$ cat config.mk
export PLATFORM = asap7
export DESIGN_NAME = uart_rx_frame_sequencer
export DESIGN_NICKNAME = d
export VERILOG_FILES = /design/src/rtl/uart_rx_pkg.sv /design/src/rtl/counter_en.sv /design/src/rtl/uart_rx_frame_sequencer.sv
export SDC_FILE = /design/constraint.sdc
export NUM_CORES = 1
export LEC_CHECK = 0
export BUFFER_PORTS_ARGS = -buffer_cell BUFx2_ASAP7_75t_R
export CAP_MARGIN = 10
export CORE_MARGIN = 0.75
export CORE_UTILIZATION = 55
export CORNER = TC
export DETAILED_ROUTE_END_ITERATION = 12
export GPL_TIMING_DRIVEN = 0
export PLACE_DENSITY = 0.74
export SYNTH_ARGS = -nofsm -noshare
export SYNTH_HDL_FRONTEND = slang
export SYNTH_HIERARCHICAL = 1
export SYNTH_MINIMUM_KEEP_SIZE = 0
export SYNTH_SLANG_ARGS = --single-unit
$ cat constraint.sdc
# times in ps, capacitances in fF
create_clock -name pclk -period 560 [get_ports pclk]
set_clock_uncertainty 20 [all_clocks]
set_input_delay 28 -clock pclk [delete_from_list [all_inputs] [get_ports pclk]]
set_output_delay 28 -clock pclk [all_outputs]
set_load 0.5 [all_outputs]
$ cat src/rtl/uart_rx_pkg.sv
// Shared UART receive definitions: FSM state encoding, minimum data length
// and the expected-parity function also used by the TX parity generator.
package uart_rx_pkg;

    typedef enum logic [2:0] {
        ST_IDLE   = 3'd0,
        ST_DATA   = 3'd1,
        ST_PARITY = 3'd2,
        ST_STOP1  = 3'd3,
        ST_STOP2  = 3'd4
    } rx_state_t;

    localparam int DATA_BITS_MIN = 5;

    // Widest data word the parity function accepts; narrower words are
    // zero-extended by the caller, which leaves the XOR unchanged.
    localparam int PARITY_DATA_W = 16;

    // Expected parity bit. Stick parity forces the bit to ~eps; otherwise
    // even parity (eps=1) makes data+parity carry an even number of ones.
    function automatic logic parity_expected(input logic [PARITY_DATA_W-1:0] data,
                                             input logic                      eps,
                                             input logic                      sp);
        logic result;
        if (sp) begin
            result = ~eps;
        end else if (eps) begin
            result = ^data;
        end else begin
            result = ~(^data);
        end
        return result;
    endfunction

endpackage

$ cat src/rtl/counter_en.sv
// Generic up-counter with synchronous clear (priority) and count enable.
module counter_en #(
    parameter int COUNTER_WIDTH = 4
) (
    input  logic                     clk,
    input  logic                     rst,
    input  logic                     clear,
    input  logic                     en,
    output logic [COUNTER_WIDTH-1:0] count
);

    logic [COUNTER_WIDTH-1:0] count_q;
    logic [COUNTER_WIDTH-1:0] count_d;

    // Next count: clear wins over enable.
    always_comb begin
        count_d = count_q;
        if (clear) begin
            count_d = '0;
        end else if (en) begin
            count_d = count_q + COUNTER_WIDTH'(1);
        end
    end

    // Count register.
    always_ff @(posedge clk or posedge rst) begin
        if (rst) begin
            count_q <= '0;
        end else begin
            count_q <= count_d;
        end
    end

    assign count = count_q;

endmodule

$ cat src/rtl/uart_rx_frame_sequencer.sv
// Receive-frame sequencer: walks data / parity / stop bit positions on
// mid-bit sample strobes, assembles the word LSB-first, checks parity and
// stop bits, detects break and emits one registered completion pulse.
//
// Handshake: start_valid and sample_edge are single-cycle strobes with no
// back-pressure; start_valid is only taken in IDLE, sample_edge only outside
// IDLE, and receive_done is a one-cycle pulse with results valid alongside.
module uart_rx_frame_sequencer
    import uart_rx_pkg::*;
#(
    parameter int MAX_DATA_BITS = 8,
    parameter int DB_W          = $clog2(MAX_DATA_BITS + 1)
) (
    input  logic                     pclk,
    input  logic                     preset,
    input  logic                     start_valid,
    input  logic                     sample_edge,
    input  logic                     rx_bit,
    input  logic                     abort,
    input  logic [DB_W-1:0]          data_bits,
    input  logic                     pen,
    input  logic                     eps,
    input  logic                     sp,
    input  logic                     stb,
    output logic                     busy,
    output logic [DB_W-1:0]          bit_idx,
    output logic                     receive_done,
    output logic [MAX_DATA_BITS-1:0] rx_data,
    output logic                     parity_err,
    output logic                     frame_err,
    output logic                     break_det,
    output logic [2:0]               dbg_state
);

    rx_state_t state_q, state_d;

    // Configuration captured at start_valid.
    logic [DB_W-1:0] n_q, n_d;
    logic            pen_q, pen_d;
    logic            eps_q, eps_d;
    logic            sp_q, sp_d;
    logic            stb_q, stb_d;

    // In-flight frame accumulators.
    logic [MAX_DATA_BITS-1:0] shift_q, shift_d;
    logic                     perr_acc_q, perr_acc_d;
    logic                     ferr_acc_q, ferr_acc_d;
    logic                     any_one_q, any_one_d;

    // Published results.
    logic                     done_q, done_d;
    logic [MAX_DATA_BITS-1:0] rx_data_q, rx_data_d;
    logic                     parity_err_q, parity_err_d;
    logic                     frame_err_q, frame_err_d;
    logic                     break_det_q, break_det_d;

    logic [DB_W-1:0]          n_cfg;
    logic [PARITY_DATA_W-1:0] par_in;
    logic                     cnt_clear;
    logic                     cnt_en;
    logic                     last_data;

    // Clamp the requested data length into the supported range.
    always_comb begin
        n_cfg = data_bits;
        if (data_bits < DB_W'(DATA_BITS_MIN)) begin
            n_cfg = DB_W'(DATA_BITS_MIN);
        end else if (data_bits > DB_W'(MAX_DATA_BITS)) begin
            n_cfg = DB_W'(MAX_DATA_BITS);
        end
    end

    // Zero-extend the assembled word for the shared parity function.
    always_comb begin
        par_in = '0;
        par_in[MAX_DATA_BITS-1:0] = shift_q;
    end

    assign cnt_clear = ((state_q == ST_IDLE) && start_valid) || abort;
    assign cnt_en    = (state_q == ST_DATA) && sample_edge && !abort;
    assign last_data = (bit_idx == (n_q - DB_W'(1)));

    counter_en #(
        .COUNTER_WIDTH(DB_W)
    ) u_bit_cnt (
        .clk  (pclk),
        .rst  (preset),
        .clear(cnt_clear),
        .en   (cnt_en),
        .count(bit_idx)
    );

    // Next-state, accumulation and result update; abort overrides last.
    always_comb begin
        state_d      = state_q;
        n_d          = n_q;
        pen_d        = pen_q;
        eps_d        = eps_q;
        sp_d         = sp_q;
        stb_d        = stb_q;
        shift_d      = shift_q;
        perr_acc_d   = perr_acc_q;
        ferr_acc_d   = ferr_acc_q;
        any_one_d    = any_one_q;
        done_d       = 1'b0;
        rx_data_d    = rx_data_q;
        parity_err_d = parity_err_q;
        frame_err_d  = frame_err_q;
        break_det_d  = break_det_q;

        case (state_q)
            ST_IDLE: begin
                if (start_valid) begin
                    n_d        = n_cfg;
                    pen_d      = pen;
                    eps_d      = eps;
                    sp_d       = sp;
                    stb_d      = stb;
                    shift_d    = '0;
                    perr_acc_d = 1'b0;
                    ferr_acc_d = 1'b0;
                    any_one_d  = 1'b0;
                    state_d    = ST_DATA;
                end
            end
            ST_DATA: begin
                if (sample_edge) begin
                    for (int i = 0; i < MAX_DATA_BITS; i++) begin
                        if (bit_idx == DB_W'(i)) begin
                            shift_d[i] = rx_bit;
                        end
                    end
                    any_one_d = any_one_q | rx_bit;
                    if (last_data) begin
                        state_d = pen_q ? ST_PARITY : ST_STOP1;
                    end
                end
            end
            ST_PARITY: begin
                if (sample_edge) begin
                    perr_acc_d = (rx_bit != parity_expected(par_in, eps_q, sp_q));
                    any_one_d  = any_one_q | rx_bit;
                    state_d    = ST_STOP1;
                end
            end
            ST_STOP1: begin
                if (sample_edge) begin
                    if (stb_q) begin
                        ferr_acc_d = ferr_acc_q | ~rx_bit;
                        any_one_d  = any_one_q | rx_bit;
                        state_d    = ST_STOP2;
                    end else begin
                        done_d       = 1'b1;
                        rx_data_d    = shift_q;
                        parity_err_d = perr_acc_q;
                        frame_err_d  = ferr_acc_q | ~rx_bit;
                        break_det_d  = ~(any_one_q | rx_bit);
                        state_d      = ST_IDLE;
                    end
                end
            end
            ST_STOP2: begin
                if (sample_edge) begin
                    done_d       = 1'b1;
                    rx_data_d    = shift_q;
                    parity_err_d = perr_acc_q;
                    frame_err_d  = ferr_acc_q | ~rx_bit;
                    break_det_d  = ~(any_one_q | rx_bit);
                    state_d      = ST_IDLE;
                end
            end
            default: begin
                state_d = ST_IDLE;
            end
        endcase

        if (abort) begin
            state_d      = ST_IDLE;
            done_d       = 1'b0;
            rx_data_d    = rx_data_q;
            parity_err_d = parity_err_q;
            frame_err_d  = frame_err_q;
            break_det_d  = break_det_q;
        end
    end

    // State, configuration, accumulator and result registers.
    always_ff @(posedge pclk or posedge preset) begin
        if (preset) begin
            state_q      <= ST_IDLE;
            n_q          <= DB_W'(DATA_BITS_MIN);
            pen_q        <= 1'b0;
            eps_q        <= 1'b0;
            sp_q         <= 1'b0;
            stb_q        <= 1'b0;
            shift_q      <= '0;
            perr_acc_q   <= 1'b0;
            ferr_acc_q   <= 1'b0;
            any_one_q    <= 1'b0;
            done_q       <= 1'b0;
            rx_data_q    <= '0;
            parity_err_q <= 1'b0;
            frame_err_q  <= 1'b0;
            break_det_q  <= 1'b0;
        end else begin
            state_q      <= state_d;
            n_q          <= n_d;
            pen_q        <= pen_d;
            eps_q        <= eps_d;
            sp_q         <= sp_d;
            stb_q        <= stb_d;
            shift_q      <= shift_d;
            perr_acc_q   <= perr_acc_d;
            ferr_acc_q   <= ferr_acc_d;
            any_one_q    <= any_one_d;
            done_q       <= done_d;
            rx_data_q    <= rx_data_d;
            parity_err_q <= parity_err_d;
            frame_err_q  <= frame_err_d;
            break_det_q  <= break_det_d;
        end
    end

    assign busy         = (state_q != ST_IDLE);
    assign receive_done = done_q;
    assign rx_data      = rx_data_q;
    assign parity_err   = parity_err_q;
    assign frame_err    = frame_err_q;
    assign break_det    = break_det_q;
    assign dbg_state    = state_q;

endmodule

==> impl_metrics.toml, run 1 <==
[drt]
vias_per_cell = 5.97
drt_iter0_markers = 70
ant_nets = 0
wirelength_um = 554
dr.pass1.iters = 3
drc_errors = 0
via_count = 2318
wire_per_inst_um = 1.43

[setup_path]
crit_top_cell = "BUFx2"
cp_max_fo = 10
crit_slowest_cell = "DFFASRHQNx1"
critical_path_class = "reg -> reg"
cp.required_ps = 578
crit_path_cell_trace = "BUFx6f -> AND3x1 -> NAND2x1 -> OR3x1 -> BUFx2 -> OAI21x1 -> BUFx2"
startpoint = "dbg_state[0]$_DFFE_PP0P_"
crit_path_start_kind = "register"
end_kind = "register"
slowest_delay_ps = 84
r2r_start = "dbg_state[0]$_DFFE_PP0P_"
worst-endpoint-arrival_ps = 320

[clock_tree]
clockBufferDepth = 2
clk_latency_ps = 53
clk_pin_slew_ps = 35
cts_tree = "done"
numClockSinks = 38
htree_levels = 2
cts_buffers = 5
root_buffer = "BUFx2"

[timing]
worst_slew_pin_slew_ps = 91.5
period_share_pct = 53.9
worst_slack_ps = 258
rsz0062_at_grt = "false"
hold_viol = 0
final_max_slew_viol_count = 0
slew_headroom_pct = 71.4
layout_min_cycle_time_ps = 302
hold_ws_ps = 2.29
setup_tns_ps = 0
setup_viol = 0
fmax_ghz = 3.31

[synth]
synth-seq-area-share_pct = 43.0
ys_types = 36
ys_seq_elements = 38
yosys_warnings = 33
avgSynthCellArea_um2 = 0.144
yosys-top-cells-area = "DFFASRHQNx1, OA21x2, XNOR2x2"
synthFlopType = "DFFASRHQNx1"
postSynthCellCount = 232
synth_most_common_cell = "DFFASRHQNx1"
synthTopCellsByCount = "DFFASRHQNx1, INVx1, OA21x2"
async_reset_ff_share_pct = 100
synth_top_cell_area_share_pct = 43.0
netlist_area_um2 = 33.5
yosysTopAreaCell = "DFFASRHQNx1"

[final_layout]
fin_cells = 388
fin_nets = 345
drive_above_1_share_pct = 42.2
design_area_um2 = 41.6
antenna_cells = 0
areaGrowthSynthToFinish_pct = 24.1

[min_path]
hp-class = "in -> async"

[status]
status = "finished, final reports clean"

[floorplan]
dieArea_um2 = 86.6
ios = 34
die_w_um = 9.30
start_util_pct = 57.0
fp.dieH_um = 9.30
rows = 28
fp.coreArea_um2 = 58.8

[global_routing]
grtUsagem3_pct = 18.1
grt_start_max_net_pins = 35
grt_util_m4_pct = 2.49
grt_pass1_wl_um = 966
track_usage_pct = 8.55
grt_util_m2_pct = 18.4
top_usage_layer = "M2"
grt_pass1_vias = 2296
grt.overflow.total = 0

[place]
dpl_cell_area_um2 = 39.0
post-place-ws_ps = 273
dp_hpwl_um = 400
routabilityCongestion = 0.520
dp_cells = 356
io_buffers = 32

[power]
leakage_nw = 32.3
pwr_density_cell_mw_per_mm2 = 5140
peakVddDrop_v = 0.00157

[run]
cap_violations = 0
[worst max-delay path: cells and delay by family, from the launching register on]
kind	cells	cell delay [ps]
DFF	1	84
buffers and inverters	3	74
and+or+nand+nor	3	101
AOI/OAI and AO/OA	1	7
[power by group]
group / leakage (nW) / total (mW) / internal (mW) / switching (mW)
combinational: 25.7 / 0.0892 / 0.0494 / 0.0398
sequential: 6.09 / 0.0857 / 0.0759 / 0.00973
clock: 0.554 / 0.0390 / 0.0133 / 0.0257
[routing by layer]
metal	vias to the layer above	part of all wire (%)	wire, µm
M7	-	0	0
M6	0	0	0
M5	0	2.2	12
M4	16	6.9	38
M3	106	53	293
M2	1271	38	209
M1	925	-	-
[final timing paths]
| path | cells past startpoint | end | slack (ps) |
|---|---|---|---|
| max reg2reg | 7 | n_q[1]$_DFFE_PP0P_ | 258 |
| min in group pclk | 4 | stb_q$_DFFE_PP0P_ | 4 |
| max | 7 | n_q[1]$_DFFE_PP0P_ | 258 |
| min | 4 | n_q[3]$_DFFE_PP0P_ | 2 |
| max in group asynchronous | 5 | any_one_q$_DFFE_PP0P_ | 439 |
| min reg2reg | 1 | break_det$_DFFE_PP0P_ | 34 |
[metrics by stage]
stage	util (%)	total power, mW
2_1_floorplan	-	0.158
3_3_place_gp	66.4	0.173
3_5_place_dp	66.4	0.174
4_1_cts	70.1	0.214
5_1_grt	70.7	0.223
6_report	70.7	0.214
[registers in the layout, summed over array words and instances, names as in the netlist]
name             cells
parity_err           1
sp_q                 1
n_q                  4
perr_acc_q           1
frame_err            1
u_bit_cnt/count      4
any_one_q            1
dbg_state            3
ferr_acc_q           1
receive_done         1
eps_q                1
stb_q                1
shift_q              8
rx_data              8
break_det            1
pen_q                1
[cell type report]
type / instances / area [µm²]
tie: 38 / 1.66
sequential: 38 / 14.4
clock inverter: 1 / 0.0729
inverter: 37 / 1.78
buffer: 10 / 1.60
clock buffer: 7 / 0.510
tap: 56 / 1.63
timing repair buffer: 56 / 4.29
fill: 331 / 17.2
multi-input combinational: 145 / 15.6
[placed cells by master (no fill, tap or decap), types with 2 or more instances in the layout]
| cell | count |
|---|---|
| BUFx2 | 63 |
| INVx3 | 2 |
| OR2x2 | 4 |
| OR4x1 | 2 |
| AND4x2 | 5 |
| TIEHIx1 | 38 |
| OA211x2 | 3 |
| INVx4 | 2 |
| XNOR2x2 | 11 |
| OAI21x1 | 7 |
| BUFx6f | 5 |
| BUFx12f | 3 |
| DFFASRHQNx1 | 38 |
| AND3x1 | 9 |
| AO32x1 | 2 |
| NOR3x1 | 2 |
| INVx2 | 3 |
| OR3x1 | 8 |
| NAND2x1 | 19 |
| XOR2x2 | 3 |
| OR5x1 | 2 |
| AO32x2 | 2 |
| NOR2x1 | 8 |
| AND2x2 | 6 |
| AO21x1 | 14 |
| AOI21x1 | 9 |
| INVx1 | 31 |
| OA21x2 | 22 |
[what timing repair did]
action | in CTS | in global routing
hold buffers | 22 | 0
gates resized for setup | 0 | 0
hold endpoints to repair | 22 | 0
setup buffers | 0 | 0
[cells by family (layout without fill, tap and decap cells)]
| group | after synthesis | in the layout | synth area share (%) |
|---|---|---|---|
| and+or+nand+nor | 68 | 68 | 19.3 |
| AOI/OAI and AO/OA | 63 | 63 | 20.6 |
| buffers and inverters | 47 | 111 | 10.1 |
| DFF | 38 | 38 | 43.0 |
| xor gates and xnor gates | 14 | 14 | 6.70 |
| other | 2 | 38 | 0.261 |
No activity file was read; power rests on OpenSTA's default activity.
==> inputs of run 2 (changes only) <==
ABC_AREA = 1   (was default)
CORE_UTILIZATION = 53   (was 55)
clock period = 250 ps   (was 560 ps; I/O delays follow)
==> run 2 against run 1 <==
Effect of this change:
- the run now ends with setup timing unresolved
- wire length increased by 23%
- via count increased by 18%
- area after synthesis increased by 9.4%
- sequential power increased to 3.3 times the previous value
- clock power increased to 2.9 times the previous value
- synthesized cell count increased by 16%
==> impl_metrics.toml, run 2 <==
[setup_path]
crit_path_cell_trace = "BUFx6f -> BUFx6f -> AND3x4 -> NAND2x2 -> AND4x1 -> BUFx6f -> BUFx12f -> OAI21x1 -> OAI21x1"
crit_top_cell = "BUFx6f"
worst-r2r-cell-count = 9
cp_max_fo = 6
end_kind = "register"
slowest_delay_ps = 66
crit_family = "buffers and inverters"
cp.buffers_inverters = 4
crit_path_start_kind = "register"
cp_num_cells = 9
critical_path_class = "reg -> reg"
cp.required_ps = 265
worst-endpoint-arrival_ps = 307
crit_slowest_cell = "DFFASRHQNx1"

[status]
violations = "setup timing"
status = "finished with violations"

[drt]
vias_per_cell = 5.64
wl_m3_um = 387
drc_errors = 0
via_count = 2742
wl_m4_um = 51
wl_m2_um = 227
dr.pass1.iters = 2
drt_iter0_markers = 23
wire_per_inst_um = 1.40
wirelength_um = 681
ant_nets = 0

[timing]
final_max_slew_viol_count = 0
worst_slack_ps = -41.9
period_share_pct = 117
worst_slew_pin_slew_ps = 84.9
layout_min_cycle_time_ps = 292
setup_viol = 39
rsz0062_at_grt = "true"
setup_tns_ps = -1145
hold_ws_ps = 1.75
slew_headroom_pct = 73.5
hold_viol = 0
fmax_ghz = 3.43

[final_layout]
antenna_cells = 0
mostFrequentLayoutCell = "BUFx2"
final_core_util_pct = 78.5
drive_above_1_share_pct = 49.1
layout.cells.most_common_list = "BUFx2, DFFASRHQNx1, TIEHIx1"
fin_nets = 440
n_fill_cell = 316
design_area_um2 = 52.5
areaGrowthSynthToFinish_pct = 43.3

[place]
routabilityCongestion = 0.537
dpl_cell_area_um2 = 43.0
io_buffers = 32
dp_hpwl_um = 439

[floorplan]
die_w_um = 9.82
fp.dieH_um = 9.82
fp.coreArea_um2 = 66.9
ios = 34
rows = 30
dieArea_um2 = 96.4
start_util_pct = 54.8

[power]
leakage_nw = 46.0
peakVddDrop_v = 0.00575
power.total_mw = 1.12
pwr_density_cell_mw_per_mm2 = 21400

[clock_tree]
clk_pin_slew_ps = 35
clockBufferDepth = 2
clk_latency_ps = 53
root_buffer = "BUFx2"
htree_levels = 2
numClockSinks = 38
cts_tree = "done"
cts_buffers = 5

[synth]
synth-compound-area-share_pct = 18.0
yosys_warnings = 33
netlist_area_um2 = 36.7
ys_seq_elements = 38
yosysTopAreaCell = "DFFASRHQNx1"
yosys-top-cells-area = "DFFASRHQNx1, NOR2x1, AOI21x1"
synthFlopType = "DFFASRHQNx1"
synth-seq-area-share_pct = 39.3
synthAdderAreaFrac_pct = 0
avgSynthCellArea_um2 = 0.136
synthSimpleGateAreaFrac_pct = 27.2
async_reset_ff_share_pct = 100
synth_comb_area_leader = "simple AND/OR/NAND/NOR gates"
synthTopCellsByCount = "DFFASRHQNx1, INVx1, NOR2x1"
synth_top_cell_area_share_pct = 39.3
synth-xor-area-share_pct = 6.12
postSynthCellCount = 269
ys_types = 33

[global_routing]
grt_pass1_wl_um = 1190
grt.overflow.total = 0
grt_pass1_vias = 2677
grt_start_max_net_pins = 35
track_usage_pct = 9.48

[min_path]
hp-class = "in -> async"

[run]
cap_violations = 0
==> run 2: cell count changes in the layout (fill, tap and decap cells not counted), moves of 11 or more <==
cell / delta
NOR2x2: +15
BUFx3: +27
BUFx6f: +11
NOR2x1: +14
OA21x2: -19
AOI21x1: +11
NAND2x2: +12
BUFx2: +15
==> run 2: through the flow <==
step	worst slack (ps)	std cells
floorplan	-53.0	305
global placement	-71.2	397
detailed placement	-73.2	397
CTS	-35.5	482
global route	-51.6	486
finish	-41.9	486
==> run 2: report_power, final <==
part	total, mW	internal, mW	switching, mW
registers	0.285	0.238	0.0469
clock network	0.113	0.0539	0.0590
logic	0.725	0.373	0.352
total	1.12	0.665	0.458
==> run 2: cell families (layout without fill, tap and decap cells) <==
logic type      count (synthesis)  in the layout
compound gates                 62             62
flops                          38             38
other cells                     2             38
xor+xnor                       14             14
simple gates                   96             96
buf+inv                        57            178
==> run 2: repair_timing <==
item | CTS | global route
gates resized for setup | 33 | 13
setup endpoints to repair | 39 | 38
pin swaps | 19 | 10
setup buffers | 39 | 4
hold buffers | 39 | 0
cloned | 2 | 0
endpoints found under the hold margin | 28 | 0
==> run 2: final timing paths <==
kind                                               start                     end  slack (ps)
worst max-delay path            dbg_state[2]$_DFFE_PP0P_   frame_err$_DFFE_PP0P_         -42
worst max register to register  dbg_state[2]$_DFFE_PP0P_   frame_err$_DFFE_PP0P_         -42
min in group pclk                                 rx_bit  perr_acc_q$_DFFE_PP0P_           4
worst min-delay path                              preset      n_q[3]$_DFFE_PP0P_           2
max in group asynchronous                         preset       stb_q$_DFFE_PP0P_         107
worst min register to register     break_det$_DFFE_PP0P_   break_det$_DFFE_PP0P_          34
==> run 2: per-layer routing <==
| metal | GRT usage [%] | up-vias | part of all wire (%) |
|---|---|---|---|
| M1 | - | 1109 | - |
| M7 | 0 | - | 0 |
| M5 | 2.31 | 0 | 2.2 |
| M3 | 21.5 | 137 | 57 |
| M4 | 2.42 | 20 | 7.5 |
| M6 | 0 | 0 | 0 |
| M2 | 19.4 | 1476 | 33 |
==> run 2: area by class of cell <==
type                    count  area, µm²  area share, %
plain buffers               7      0.962           1.83
multi-input cells         172       20.3           38.5
inverters                  49       2.64           5.02
clock buffers               7      0.773           1.47
flip-flops and latches     38       14.4           27.4
repair buffers            115       10.1           19.2
tie cells                  38       1.66           3.16
well taps                  60       1.75           3.33
==> run 2: worst reg2reg max path, stage by stage, from the launching register on <==
cell and delay (ps):
DFFASRHQNx1 66, BUFx6f 27, BUFx6f 19, AND3x4 25, NAND2x2 13, AND4x1 32, BUFx6f 24, BUFx12f 24
OAI21x1 16, OAI21x1 9
==> inputs of run 3 (changes only) <==
RECOVER_POWER = 25   (was default)
==> run 3 against run 2 <==
Effect of this change:
- fmax about the same
- worst hold slack worse by 1.0 ps
- the run still ends with setup timing unresolved
- die area unchanged
- cell area down 0.14%
- critical endpoint unchanged
- count of clock-buffer cells in the layout unchanged
==> impl_metrics.toml, run 3 (same netlist as run 2, synthesis figures left out) <==
[status]
violations = "setup timing"
status = "finished with violations"

[final_layout]
mostFrequentLayoutCell = "BUFx2"
drive_above_1_share_pct = 49.1
design_area_um2 = 52.5
antenna_cells = 0
fin_nets = 440
fin_cells = 486
areaGrowthSynthToFinish_pct = 43.1
layout.cells.most_common_list = "BUFx2, DFFASRHQNx1, TIEHIx1"

[clock_tree]
cts_tree = "done"
root_buffer = "BUFx2"
htree_levels = 2
clockBufferDepth = 2
clk_latency_ps = 53
clk_pin_slew_ps = 35
numClockSinks = 38
cts_buffers = 5

[power]
leakage_nw = 45.9
pwr_density_cell_mw_per_mm2 = 21400
peakVddDrop_v = 0.00575
power.total_mw = 1.12

[place]
routabilityCongestion = 0.537
dpl_cell_area_um2 = 43.0
dp_cells = 397
io_buffers = 32
dp_hpwl_um = 439

[drt]
wl_m3_um = 386
wirelength_um = 681
dr.pass1.iters = 2
vias_per_cell = 5.63
wl_m2_um = 228
via_count = 2736
wl_m4_um = 51
drc_errors = 0
ant_nets = 0
drt_iter0_markers = 24
wire_per_inst_um = 1.40

[setup_path]
worst-r2r-cell-count = 9
worst-endpoint-arrival_ps = 307
r2r_slack_ps = -42
crit_path_start_kind = "register"
critical_path_class = "reg -> reg"
reg2reg_to = "frame_err$_DFFE_PP0P_"
r2r_start = "dbg_state[2]$_DFFE_PP0P_"
cp.required_ps = 265
end_kind = "register"
cp_max_fo = 6

[timing]
hold_ws_ps = 0.727
hold_viol = 0
layout_min_cycle_time_ps = 292
final_max_slew_viol_count = 0
slew_headroom_pct = 74.8
worst_slew_pin_slew_ps = 80.6
period_share_pct = 117
fmax_ghz = 3.43
worst_slack_ps = -41.9
setup_viol = 39
rsz0062_at_grt = "true"

[global_routing]
grt_pass1_wl_um = 1190
grt.overflow.total = 0
track_usage_pct = 9.48
grt_start_max_net_pins = 35
grt_pass1_vias = 2677

[min_path]
hp-class = "in -> async"

[floorplan]
rows = 30
fp.coreArea_um2 = 66.9
fp.dieH_um = 9.82
start_util_pct = 54.8
die_w_um = 9.82
ios = 34
dieArea_um2 = 96.4

[run]
cap_violations = 0
[run 3: metrics by stage]
step	util, %	worst slack [ps]	setup TNS [ps]
CTS	76.8	-35.5	-925
detailed placement	64.2	-73.2	-2019
floorplan	-	-53.0	-1218
global placement	64.2	-71.2	-1935
finish	78.4	-41.9	-1145
global route	78.4	-51.6	-1458
[run 3: area by class of cell]
cell class              count  area [µm²]
plain buffers               7       0.962
clock buffers               7       0.773
fillers                   316        14.4
inverters                  49        2.64
multi-input cells         172        20.3
flip-flops and latches     38        14.4
well taps                  60        1.75
tie cells                  38        1.66
repair buffers            115        10.0
[run 3: routing by layer]
layer	vias up	GRT usage, %	share of wire (%)
M1	1109	-	-
M2	1470	19.4	33
M3	137	21.5	57
M4	20	2.42	7.5
M5	0	2.31	2.2
M6	0	0	0
M7	-	0	0
[run 3: how the worst max path moves through the flow]
stage | start | to | slack (ps) | cells past startpoint
after floorplan | dbg_state[2]$_DFFE_PP0P_ | shift_q[2]$_DFFE_PP0P_ | -53 | 8
after global placement | dbg_state[2]$_DFFE_PP0P_ | shift_q[2]$_DFFE_PP0P_ | -71 | 8
after detailed placement | dbg_state[2]$_DFFE_PP0P_ | shift_q[2]$_DFFE_PP0P_ | -73 | 8
after CTS | dbg_state[0]$_DFFE_PP0P_ | shift_q[0]$_DFFE_PP0P_ | -36 | 9
after global routing | dbg_state[0]$_DFFE_PP0P_ | frame_err$_DFFE_PP0P_ | -52 | 8
final | dbg_state[2]$_DFFE_PP0P_ | frame_err$_DFFE_PP0P_ | -42 | 9
[run 3: repair_timing]
item,in CTS,in global routing
gates cloned,2,0
endpoints found under the hold margin,28,0
pin swaps,19,10
gates resized for setup,33,13
hold buffers,39,0
setup buffers,39,4
endpoints found under the setup margin,39,38
[run 3: worst max-delay path: stages (launching register included)]
cell         delay, ps
DFFASRHQNx1         66
BUFx6f              26
BUFx6f              19
AND3x4              25
NAND2x2             12
AND4x1              32
BUFx6f              24
BUFx12f             22
OAI21x1             13
OAI21x1              9
[run 3: power breakdown]
part	internal, mW	switching (mW)	total (mW)
clock	0.0539	0.0590	0.113
sequential	0.238	0.0468	0.285
combinational	0.373	0.352	0.725
